$ cat src/rtl/block_fill_server.sv
// Memory-side block fill server: assembles 2**BLOCK_SIZE-word blocks for cache
// misses from word-wide synchronous memory and commits write-through stores.
module block_fill_server #(
    parameter int DATA_WIDTH    = 32,
    parameter int ADDRESS_WIDTH = 30,
    parameter int BLOCK_SIZE    = 3
) (
    input  logic                                   clk,
    input  logic                                   rst,
    input  logic                                   req_valid,
    input  logic                                   req_we,
    input  logic [ADDRESS_WIDTH-1:0]               req_addr,
    input  logic [DATA_WIDTH-1:0]                  req_wdata,
    output logic                                   req_ready,
    output logic                                   resp_valid,
    output logic [DATA_WIDTH*(2**BLOCK_SIZE)-1:0]  resp_block,
    output logic [ADDRESS_WIDTH-1:0]               resp_addr,
    output logic                                   wr_done,
    output logic [ADDRESS_WIDTH-1:0]               mem_addr,
    output logic                                   mem_re,
    output logic                                   mem_we,
    output logic [DATA_WIDTH-1:0]                  mem_wdata,
    input  logic [DATA_WIDTH-1:0]                  mem_rdata
);

    localparam int N  = 2**BLOCK_SIZE;
    localparam int BW = DATA_WIDTH*N;

    typedef enum logic [2:0] {
        S_IDLE,
        S_FETCH,
        S_LAST,
        S_RESP,
        S_WRITE
    } state_t;

    state_t                    r_state;
    state_t                    w_next;
    logic [ADDRESS_WIDTH-1:0]  r_addr;
    logic [DATA_WIDTH-1:0]     r_wdata;
    logic [BLOCK_SIZE-1:0]     r_beat;
    logic [BW-1:0]             r_slots;
    logic [BW-1:0]             r_resp_block;
    logic [ADDRESS_WIDTH-1:0]  r_resp_addr;
    logic [BW-1:0]             w_fill;
    logic [BLOCK_SIZE-1:0]     w_idx;
    logic                      w_accept;
    logic                      w_cap;

    assign w_accept = req_valid && (r_state == S_IDLE);
    // Read data trails the issued beat by one cycle, so slot = beat - 1.
    assign w_idx    = r_beat - 1'b1;
    assign w_cap    = ((r_state == S_FETCH) && (r_beat != '0)) ||
                      (r_state == S_LAST);

    always_comb begin
        w_fill = r_slots;
        w_fill[(N-1)*DATA_WIDTH +: DATA_WIDTH] = mem_rdata;
    end

    always_ff @(posedge clk or posedge rst) begin
        if (rst) begin
            r_state <= S_IDLE;
        end else begin
            r_state <= w_next;
        end
    end

    always_comb begin
        w_next = r_state;
        case (r_state)
            S_IDLE: begin
                if (req_valid) begin
                    w_next = req_we ? S_WRITE : S_FETCH;
                end
            end
            S_FETCH: begin
                if (&r_beat) begin
                    w_next = S_LAST;
                end
            end
            S_LAST:  w_next = S_RESP;
            S_RESP:  w_next = S_IDLE;
            S_WRITE: w_next = S_IDLE;
            default: w_next = S_IDLE;
        endcase
    end

    always_comb begin
        req_ready  = 1'b0;
        resp_valid = 1'b0;
        wr_done    = 1'b0;
        mem_re     = 1'b0;
        mem_we     = 1'b0;
        mem_addr   = '0;
        mem_wdata  = '0;
        case (r_state)
            S_IDLE: req_ready = 1'b1;
            S_FETCH: begin
                mem_re   = 1'b1;
                mem_addr = {r_addr[ADDRESS_WIDTH-1:BLOCK_SIZE], r_beat};
            end
            S_RESP: resp_valid = 1'b1;
            S_WRITE: begin
                mem_we    = 1'b1;
                wr_done   = 1'b1;
                mem_addr  = r_addr;
                mem_wdata = r_wdata;
            end
            default: ;
        endcase
    end

    always_ff @(posedge clk or posedge rst) begin
        if (rst) begin
            r_addr       <= '0;
            r_wdata      <= '0;
            r_beat       <= '0;
            r_slots      <= '0;
            r_resp_block <= '0;
            r_resp_addr  <= '0;
        end else begin
            if (w_accept) begin
                r_addr  <= req_addr;
                r_wdata <= req_wdata;
                r_beat  <= '0;
            end
            if (r_state == S_FETCH) begin
                r_beat <= r_beat + 1'b1;
            end
            if (w_cap) begin
                r_slots[w_idx*DATA_WIDTH +: DATA_WIDTH] <= mem_rdata;
            end
            if (r_state == S_LAST) begin
                r_resp_block <= w_fill;
                r_resp_addr  <= {r_addr[ADDRESS_WIDTH-1:BLOCK_SIZE],
                                 {BLOCK_SIZE{1'b0}}};
            end
        end
    end

    assign resp_block = r_resp_block;
    assign resp_addr  = r_resp_addr;

endmodule

$ cat config.mk
export PLATFORM = asap7
export DESIGN_NAME = block_fill_server
export DESIGN_NICKNAME = d
export VERILOG_FILES = /design/src/rtl/block_fill_server.sv
export SDC_FILE = /design/constraint.sdc
export NUM_CORES = 1
export LEC_CHECK = 0
export BUFFER_PORTS_ARGS = -buffer_cell BUFx2_ASAP7_75t_R
export CAP_MARGIN = 0
export CORE_MARGIN = 1
export CORE_UTILIZATION = 40
export CORNER = BC
export CTS_CLUSTER_DIAMETER = 50
export DETAILED_ROUTE_END_ITERATION = 7
export PLACE_DENSITY = 0.73
export RECOVER_POWER = 25
export SLEW_MARGIN = 40
export SYNTH_ARGS = -nofsm -noshare
export SYNTH_HDL_FRONTEND = slang
export SYNTH_SLANG_ARGS = --single-unit
$ cat constraint.sdc
# times in ps, capacitances in fF
create_clock -name clk -period 3050 [get_ports clk]
set_clock_uncertainty 20 [all_clocks]
set_input_delay 610 -clock clk [delete_from_list [all_inputs] [get_ports clk]]
set_output_delay 610 -clock clk [all_outputs]
set_load 2 [all_outputs]
## Word level (Yosys, flattened, before mapping)

Cells that the tools add are included.

| storage, ports and cells | value |
|---|---|
| bits in registers | 607 |
| input bits | 98 |
| word-level logic and storage cells | 39 |

| cells by class | value |
|---|---|
| $add $sub $neg | 3 |
| equality and inequality tests | 6 |
| shift-type cells | 2 |
| mux-type cells | 13 |
| reductions and logical operators | 8 |

Operators by type and width:

| kind | number |
|---|---|
| $bwmux 256 | 1 |
| $shift 32x34->256 const A | 1 |
| $shiftx 32x34->256 | 1 |
| $pmux 30 s2 | 1 |
| $neg 8->34 | 1 |
| $mux 32 | 1 |
| $mux 3 | 5 |
| $pmux 3 s3 | 1 |
| $eq 3x2->1 const B | 2 |
| $mux 1 | 4 |
| $ne 2x2->1 const B | 2 |
| $add 3x1->3 const B | 1 |
| $eq 3x1->1 const B | 1 |
| $eq 3x3->1 const B | 1 |
| $logic_not 3->1 | 1 |
| $reduce_and 3->1 | 1 |
| $reduce_bool 3->1 | 1 |
| $sub 3x1->3 const B | 1 |
| $logic_and 1x1->1 | 2 |
| $reduce_and 2->1 | 1 |
| $reduce_bool 2->1 | 1 |
| $logic_or 1x1->1 | 1 |

## Logic depth before layout (Yosys ltp)

Gate-level depths: netlist (run 1).

| logic depth | value |
|---|---|
| depth in word-level cells | 4 |
| depth in mapped cells | 7 |
| depth with buffers taken out | 5 |

## Least setup slack after synthesis (run 1)

Ideal clock, no wire load.

| timing | value |
|---|---|
| kind | flip-flop to output port |
| start | register r_state[1] |
| end | output port wr_done |
| arrival | 185.7 ps |
| required time | 2420.0 ps |
| slack | 2234.3 ps |
| stages on the path, launching flop included | 8 |
| buffers on the path | 4 |
| path through | DFFASRHQNx1 BUFx3 INVx1 OR3x1 BUFx3 BUFx2 INVx1 BUFx2 |

| between the ends | value |
|---|---|
| longest elaborated chain between the ends | 2 |

Ends and longest elaborated chain:

| item | line | source |
|---|---|---|
| start: declaration | 37 | `state_t r_state;` |
| start signal: assignment | 65 | `r_state <= w_next;` |
| $eq 3x3->1 | -- |  |
| $mux 1 | -- |  |
| end: declaration | 18 | `output logic wr_done,` |

No other way between the ends.

## Worst setup path in the final report (run 1)

| timing | value |
|---|---|
| start | register r_state[1] |
| end | output port mem_we |

| between the ends | value |
|---|---|
| longest elaborated chain between the ends | 2 |

Ends and longest elaborated chain:

| item | line | source |
|---|---|---|
| $eq 3x3->1 | 97 | `case (r_state)` |
| $mux 1 | 97 |  |
| end: declaration | 21 | `output logic mem_we,` |

No other way between the ends.

==> results of run 1 <==
flip-flops by register name, summed over array words and instances (netlist names):
signal / count
resp_addr: 27
r_beat: 3
r_state: 3
r_slots: 224
r_wdata: 32
resp_block: 256
r_addr: 30
layout make-up:
type	count	area [um^2]	area share (%)
multi-input combinational	1232	117	27.1
clock inverter	18	2.95	0.682
sequential	575	218	50.5
tie	578	25.3	5.86
timing repair buffer	481	37.0	8.56
clock buffer	38	10.7	2.48
tap	278	8.11	1.88
inverter	292	12.8	2.96
through the flow:
step,setup slack (ps),power [mW],utilization [%]
finish,2099,1.42,48.0
floorplan,1312,1.10,-
CTS,2090,1.43,48.0
global placement,2105,1.21,46.2
global route,2085,1.47,48.0
detailed placement,2162,1.22,46.5
report_power, final:
part | internal [mW] | switching (mW) | total, mW
clock network | 0.104 | 0.105 | 0.209
registers | 0.509 | 0.0921 | 0.601
logic | 0.318 | 0.296 | 0.614
cells by family after synthesis:
kind of cell,Yosys count,synth area share (%)
flops,575,60.2
buf+inv,436,7.46
xor+xnor,2,0.0926
other cells,2,0.0242
simple gates,649,15.8
compound gates,581,16.4
cells in the mapped netlist, drive strengths merged:
cell type	count
AOI22	1
OR4	3
XOR2	1
DFFASRHQN	575
NAND2	542
INV	292
OAI22	4
AO21	3
TIEHI	1
NOR2	61
OR3	35
BUF	144
XNOR2	1
TIELO	1
OAI21	1
OR5	4
OA211	1
OA21	571
AND3	4
worst paths after layout:
check | to | slack (ps)
worst max-delay path | mem_we | 2099
worst max register to register | resp_block[170]$_DFFE_PP0P_ | 2303
worst min-delay path | resp_block[223]$_DFFE_PP0P_ | 20
max in group asynchronous | resp_block[138]$_DFFE_PP0P_ | 2154
worst min register to register | resp_block[223]$_DFFE_PP0P_ | 20
min in group asynchronous | r_wdata[15]$_DFFE_PP0P_ | 557
critical path: stages, from the launching register on:
cell and delay, ps:
DFFASRHQNx1 49, BUFx3 44, INVx1 21, OR3x1 24, BUFx3 32, INVx1 22, BUFx2 20
layer usage:
layer | wire length, um | vias up
M7 | 0 | -
M6 | 0 | 0
M5 | 228 | 4
M4 | 1170 | 235
M3 | 3580 | 1726
M2 | 2910 | 13400
M1 | - | 8274
==> metrics.cfg, run 1 <==
[placement]
placed_cells = 3431
gp_congestion = 0.578
place_area_um2 = 418
port_buffers = 447
dpl.hpwl_mm = 5.49

[critical_path]
crit_fanout = 38
cp.required_ps = 2420
worstReg2RegStart = r_state[2]$_DFFE_PP0P_
cp-start-kind = register
rr_worst_depth = 8
path_class = register to output pin
end_kind = output pin
critPathLaunch = r_state[1]$_DFFE_PP0P_
cp.arrival_ps = 321

[clocking]
worst_setup_hold_path_clk_slew_ps = 15
cts_root_buf = BUFx8
cts_buffers = 30
cts-resized-gates = 0
post-cts-setup-buffer-count = 0
clk_latency_ps = 82
cts_max_level = 1
cts_num_sinks = 575
postCtsHoldBufs = 0
cts_buffer_depth = 3
cts_tree = done

[floorplan]
pin_count = 451
die_h_um = 32.1
fp.coreArea_um2 = 900
die_area_um2 = 1030
rows = 111
start_util_pct = 40.2
die_x_um = 32.1

[power_and_ir_drop]
power_density_nw_per_um2 = 3300
ir_worst_vdd_v = 0.000779
cellLeakagePower_nw = 199

[layout]
nets = 3288
fin_cells = 3492
n_fill_cell = 4340
layout_common_cells = DFFASRHQNx1, TIEHIx1, OA21x2, NAND2x1, BUFx2
syn_to_final_growth_pct = 19.3
diodes = 0
finalInstanceArea_um2 = 432
drive_above_1_share_pct = 34.8

[routing]
wl_per_cell_um = 2.26
num_vias = 23600
drcViolationCount = 0
routed_wl_mm = 7.89
first_pass_iters = 4
viasPerCell = 6.76
antenna_left = 0
drt_iter0_drc = 528

[run]
drv_cap = 0

[sta]
tns_ps = 0
maxSlewHeadroom_pct = 24.6
worst_slew_pin_slew_ps = 241
drv_slew = 0
finalHoldViolations = 0
fmax_ghz = 1.05
fin_crit_ps = 951
setup_viol = 0
rsz0062_at_grt = no
min_period_over_period_pct = 31.2
timing.hold.ws_ps = 19.5

[logic_synthesis]
synth_cell_type_count = 26
synth_warnings = 1
netlist_area_um2 = 362
synth_top_cell_by_area = DFFASRHQNx1
post_synth.cell_area_avg_um2 = 0.161
synth.area.top_cells = DFFASRHQNx1, OA21x2, NAND2x1, INVx1, BUFx2
netlist_instances = 2245
synth_seq_cells = 575
synth.top_cell.area_share_pct = 60.2
ys_seq_area_share_pct = 60.2

[global_route]
m2_usage_pct = 22.2
grt_pass1_wl_mm = 11.9
top_usage_layer = M2
grt_start_max_net_pins = 116
track_usage_pct = 8.96
grt-ovfl-total = 0
grt_pass1_vias = 20500
m4_usage_pct = 3.88
use_m3_pct = 16.8

[min_path]
hold_path_class = register to register
hp-start = r_slots[223]$_DFFE_PP0P_
holdPathStages = 2

[run_status]
status = finished clean

(Power assumes the default switching activity.)
==> run 2, diff against run 1 <==
Settings changed: PLACE_DENSITY 0.73 to 0.76.
Clock period 3050 ps to 833 ps, I/O delays scaled along.
==> run 2 against run 1 <==
Effect of this change: the run now ends with max-capacitance violations, max-slew violations unresolved; cell area decreased by 0.37%; combinational power increased to 3.6 times the previous value; global-route usage about the same; register-to-register slack got worse by 1900 ps; routed wire length increased by 0.24%; final cell count about the same; flip-flop and latch count unchanged; count of clock-buffer cells in the layout unchanged; non-clock buffer count decreased by 1; sequential power increased to 3.7 times the previous value; utilization decreased by 0.18 points; critical path type unchanged; largest cell class unchanged.
==> metrics.cfg, run 2 (synthesized netlist as in run 1, its figures left out) <==
[placement]
dpl.hpwl_mm = 5.45  ; -0.72%
gp_congestion = 0.573  ; -0.87%
port_buffers = 447  ; unchanged
place_area_um2 = 417  ; -0.35%
place_ws_ps = 428  ; -1735 ps

[global_route]
grt-ovfl-total = 0  ; unchanged
grt_start_max_net_pins = 125  ; +7.8%
grt_pass1_wl_mm = 11.8  ; -0.35%
track_usage_pct = 8.97  ; about the same
grt_pass1_vias = 20500  ; -0.024%

[layout]
layout_common_cells = DFFASRHQNx1, TIEHIx1, OA21x2, NAND2x1, BUFx2
multi_input_comb_area_um2 = 117  ; about the same
drive_above_1_share_pct = 34.8  ; -0.061 points
utilization_pct = 47.8  ; -0.18 points
largest_reg_flops = 256  ; unchanged
finalInstanceArea_um2 = 430  ; -0.37%
ff_latch_area_um2 = 218  ; unchanged
diodes = 0  ; unchanged
nets = 3286  ; -0.061%
n_fill_cell = 4288  ; -1.2%
syn_to_final_growth_pct = 18.8

[critical_path]
cp.required_ps = 646  ; -1774 ps
crit_fanout = 38  ; unchanged
cp-start-kind = register
cp.arrival_ps = 301  ; -20 ps
end_kind = output pin
path_class = register to output pin

[run_status]
violations = max-capacitance violations, max-slew violations
status = finished, violations left

[sta]
rsz0062_at_grt = no
fin_crit_ps = 488
worst_slew_pin_slew_ps = 418  ; +177 ps
min_period_over_period_pct = 58.6
finalHoldViolations = 0  ; unchanged
fin_ws_ps = 345  ; -1754 ps
drv_slew = 123  ; +123
fmax_ghz = 2.05
tns_ps = 0  ; unchanged
maxSlewHeadroom_pct = -30.6  ; -55 points
setup_viol = 0  ; unchanged

[floorplan]
die_x_um = 32.1  ; unchanged
rows = 111  ; unchanged
start_util_pct = 40.2  ; unchanged
fp.coreArea_um2 = 900  ; unchanged
die_h_um = 32.1  ; unchanged
pin_count = 451  ; unchanged
die_area_um2 = 1030  ; unchanged

[min_path]
hold_path_class = register to register

[power_and_ir_drop]
power_density_nw_per_um2 = 12100  ; +270%
ir_worst_vdd_v = 0.00271  ; +250%
power_mw = 5.18  ; +260%
cellLeakagePower_nw = 198  ; -0.23%

[clocking]
cts-resized-gates = 0  ; unchanged
postCtsHoldBufs = 0  ; unchanged
cts_num_sinks = 575  ; unchanged
cts_buffer_depth = 3  ; unchanged
worst_setup_hold_path_clk_slew_ps = 21  ; +6 ps
post-cts-setup-buffer-count = 0  ; unchanged
clk_latency_ps = 80  ; -2 ps
cts_tree = done
cts_max_level = 1  ; unchanged
cts_root_buf = BUFx8
cts_buffers = 29  ; -3.3%

[routing]
routed_wl_mm = 7.91  ; +0.24%
wl_per_cell_um = 2.27  ; +0.33%
viasPerCell = 6.71  ; -0.73%
num_vias = 23400  ; -0.82%
antenna_left = 0  ; unchanged
first_pass_iters = 4  ; unchanged
drcViolationCount = 0  ; unchanged
drt_iter0_drc = 635  ; +20%

[run]
drv_cap = 1  ; +1

## run 2: changes by cell type in the layout (fill, tap and decap cells not counted), moves of 2 or more
cell,before,now
BUFx16f,34,30
BUFx2,460,456
CKINVDCx5p33,4,0
BUFx3,14,17
BUFx8,5,8
CKINVDCx6p67,0,2
## run 2: path summary, 6_finish.rpt
| path | start | end | slack, ps | depth (start not counted) |
|---|---|---|---|---|
| worst max-delay path | r_state[1]$_DFFE_PP0P_ | mem_addr[23] | 345 | 5 |
| worst min-delay path | r_slots[85]$_DFFE_PP0P_ | resp_block[85]$_DFFE_PP0P_ | 21 | 2 |
| worst max register to register | r_state[2]$_DFFE_PP0P_ | resp_block[78]$_DFFE_PP0P_ | 416 | 7 |
| worst min register to register | r_slots[85]$_DFFE_PP0P_ | resp_block[85]$_DFFE_PP0P_ | 21 | 2 |
| max in group asynchronous | rst | resp_block[157]$_DFFE_PP0P_ | 404 | 4 |
| min in group asynchronous | rst | r_wdata[13]$_DFFE_PP0P_ | 119 | 2 |
## run 2: cell type report
type,count,share of cell area [%]
inverters,292,2.97
clock inverters,16,0.447
multi-input cells,1232,27.2
flip-flops and latches,575,50.7
clock buffers,38,2.44
repair buffers,480,8.49
tie cells,578,5.88
well taps,278,1.88
## run 2: per-stage QoR
step / hold slack, ps / instances
5_1_grt: 23.4 / 3489
3_3_place_gp: 28.7 / 3429
6_report: 20.9 / 3489
2_1_floorplan: 28.0 / 2821
3_5_place_dp: 28.6 / 3429
4_1_cts: 20.9 / 3483
## run 2: per-layer routing
| layer | wire length [um] | global-route usage, % |
|---|---|---|
| M2 | 2810 | 21.8 |
| M3 | 3640 | 17.0 |
| M4 | 1220 | 3.95 |
| M5 | 239 | 1.63 |
| M6 | 0 | 0 |
| M7 | 0 | 0 |
## run 2: power breakdown
| part | leakage, nW | switching, mW | internal, mW | total, mW |
|---|---|---|---|---|
| Clock | 11.6 | 0.373 | 0.372 | 0.745 |
| Combinational | 117 | 1.09 | 1.15 | 2.24 |
| Sequential | 69.8 | 0.333 | 1.87 | 2.20 |
## run 2: critical path, cell delays in order, from the launching register on
cell,delay [ps]
DFFASRHQNx1,43
BUFx2,55
NAND2x1,28
BUFx3,41
NOR2x1,15
BUFx2,19
==> run 3, diff against run 2 <==
Settings changed: PLACE_DENSITY 0.76 to 0.73.
Clock period 833 ps to 480 ps, I/O delays scaled along.
==> run 3 against run 2 <==
Effect of this change: the run still ends with max-capacitance violations, max-slew violations unresolved; global-route usage rose by 0.21 points; final cell count rose by 0.97%; sequential power rose by 74%; combinational power rose by 75%; critical endpoint is now resp_block[46]$_DFFE_PP0P_; largest cell class unchanged.
==> metrics.cfg, run 3 (synthesized netlist as in run 1, its figures left out) <==
[floorplan]
die_area_um2 = 1030  ; unchanged
rows = 111  ; unchanged
pin_count = 451  ; unchanged
fp.coreArea_um2 = 900  ; unchanged
die_x_um = 32.1  ; unchanged
die_h_um = 32.1  ; unchanged
start_util_pct = 40.2  ; unchanged

[clocking]
cts_max_level = 1  ; unchanged
cts_buffers = 30  ; +3.4%
cts_num_sinks = 575  ; unchanged
clk_latency_ps = 83  ; +3 ps
worst_setup_hold_path_clk_slew_ps = 17  ; -4 ps
cts_tree = done
cts_buffer_depth = 3  ; unchanged
cts_root_buf = BUFx8

[sta]
drv_slew = 82  ; -33%
setup_viol = 0  ; unchanged
rsz0062_at_grt = no
maxSlewHeadroom_pct = -71.1  ; -40 points
tns_ps = 0  ; unchanged
fmax_ghz = 2.31
min_period_over_period_pct = 90.1
fin_crit_ps = 433
worst_slew_pin_slew_ps = 547  ; +129 ps
finalHoldViolations = 0  ; unchanged
timing.hold.ws_ps = 6.11  ; -14.8 ps

[power_and_ir_drop]
comb_power_share_pct = 43.0  ; -0.2 points
p_switching_mw = 3.15  ; +76%
p_sw_share_pct = 34.6  ; +0.062 points
p_seq_share_pct = 42.2  ; -0.2 points
cellLeakagePower_nw = 202  ; +1.9%
intPower_mw = 5.94  ; +75%
ir_worst_vdd_v = 0.00586  ; +120%
power_density_nw_per_um2 = 20900  ; +74%
clockPowerShare_pct = 14.8  ; +0.4 points

[run_status]
status = finished, violations left
violations = max-capacitance violations, max-slew violations

[placement]
port_buffers = 447  ; unchanged
dpl.hpwl_mm = 5.70  ; +4.5%
place_area_um2 = 419  ; +0.60%
gp_congestion = 0.582  ; +1.7%

[global_route]
grt_pass1_vias = 20900  ; +1.7%
grt-ovfl-total = 0  ; unchanged
grt_pass1_wl_mm = 12.1  ; +2.0%
grt_start_max_net_pins = 141  ; +13%
track_usage_pct = 9.17  ; +0.21 points

[layout]
drive_above_1_share_pct = 35.5  ; +0.71 points
nets = 3321  ; +1.1%
layout_common_cells = DFFASRHQNx1, TIEHIx1, OA21x2, NAND2x1, BUFx2
n_fill_cell = 4452  ; +3.8%
largest_reg_flops = 256  ; unchanged
finalInstanceArea_um2 = 434  ; +1.0%
syn_to_final_growth_pct = 20.0
diodes = 0  ; unchanged

[critical_path]
crit_fanout = 81  ; +110%
ff2ff_setup_slack_ps = 115  ; -301 ps
path_class = input pin to async pin
cp-start-kind = input pin
cp.arrival_ps = 505  ; +204 ps
end_kind = async pin
rr_worst_depth = 6  ; -1
cp.required_ps = 553  ; -94 ps

[routing]
drcViolationCount = 0  ; unchanged
first_pass_iters = 4  ; unchanged
num_vias = 23600  ; +0.66%
drt_iter0_drc = 567  ; -11%
antenna_left = 0  ; unchanged
viasPerCell = 6.69  ; -0.31%
routed_wl_mm = 8.08  ; +2.1%
wl_per_cell_um = 2.29  ; +1.1%

[min_path]
hold_path_class = input pin to register
holdPathStages = 2  ; unchanged

[run]
drv_cap = 1  ; unchanged

==> run 3: changes by cell type in the layout (fill, tap and decap cells not counted), moves of 2 or more <==
cell	before	now
CKINVDCx5p33	0	2
BUFx16f	30	32
BUFx8	8	6
INVx3	7	5
BUFx3	17	25
BUFx2	456	475
BUFx6f	4	10
BUFx12	3	5
==> run 3: timing repair <==
item                      4_1_cts  5_1_grt
hold buffers                   20        0
setup buffers                   0        0
resized for setup               0        0
hold endpoints to repair       20        0
==> run 3: worst paths after layout <==
check / startpoint / end
worst max register to register: r_state[1]$_DFFE_PP0P_ / resp_block[169]$_DFFE_PP0P_
worst max-delay path: rst / resp_block[46]$_DFFE_PP0P_
max in group clk: r_state[0]$_DFFE_PP0P_ / mem_we
worst min register to register: r_slots[66]$_DFFE_PP0P_ / resp_block[66]$_DFFE_PP0P_
min in group asynchronous: rst / r_slots[26]$_DFFE_PP0P_
worst min-delay path: req_addr[10] / r_addr[10]$_DFFE_PP0P_
==> run 3: layout make-up <==
class                   instances  area (um^2)  share of cell area, %
multi-input cells            1232          117                   26.9
well taps                     278         8.11                   1.87
clock buffers                  39         11.2                   2.58
clock inverters                15         2.52                  0.581
inverters                     292         12.8                   2.94
tie cells                     578         25.3                   5.82
repair buffers                514         39.6                   9.10
flip-flops and latches        575          218                   50.2
==> run 3: critical path, cell delays in order <==
cell,delay (ps)
BUFx2,11
INVx1,188
BUFx16f,59
BUFx2,78
==> run 3: power groups by stage <==
stage	sequential [mW]	clock, mW	combinational, mW
floorplan	3.82	0	3.07
global placement	3.87	0	3.84
detailed placement	3.87	0	3.90
CTS	3.83	1.36	3.92
global route	3.88	1.41	4.09
finish	3.83	1.35	3.91
==> run 3: per-layer routing <==
metal  track usage [%]  wire (um)  share of wire, %  vias to the layer above
M7                   0          0                 0                        -
M6                   0          0                 0                        0
M5                1.46        208               2.6                        4
M4                4.49       1170                14                      245
M3                17.7       3760                47                     1527
M2                21.8       2940                36                    13500
M1                   -          -                 -                     8338
==> run 3: stage by stage <==
stage                     std cells  power [mW]  setup slack, ps  utilization, %
after floorplan                2821        6.89             90.6               -
after global placement         3445        7.71              143            46.5
after detailed placement       3447        7.77              140            46.6
after CTS                      3521        9.11             65.1            48.3
after global routing           3523        9.38             29.0            48.3
final                          3523        9.09             47.4            48.3
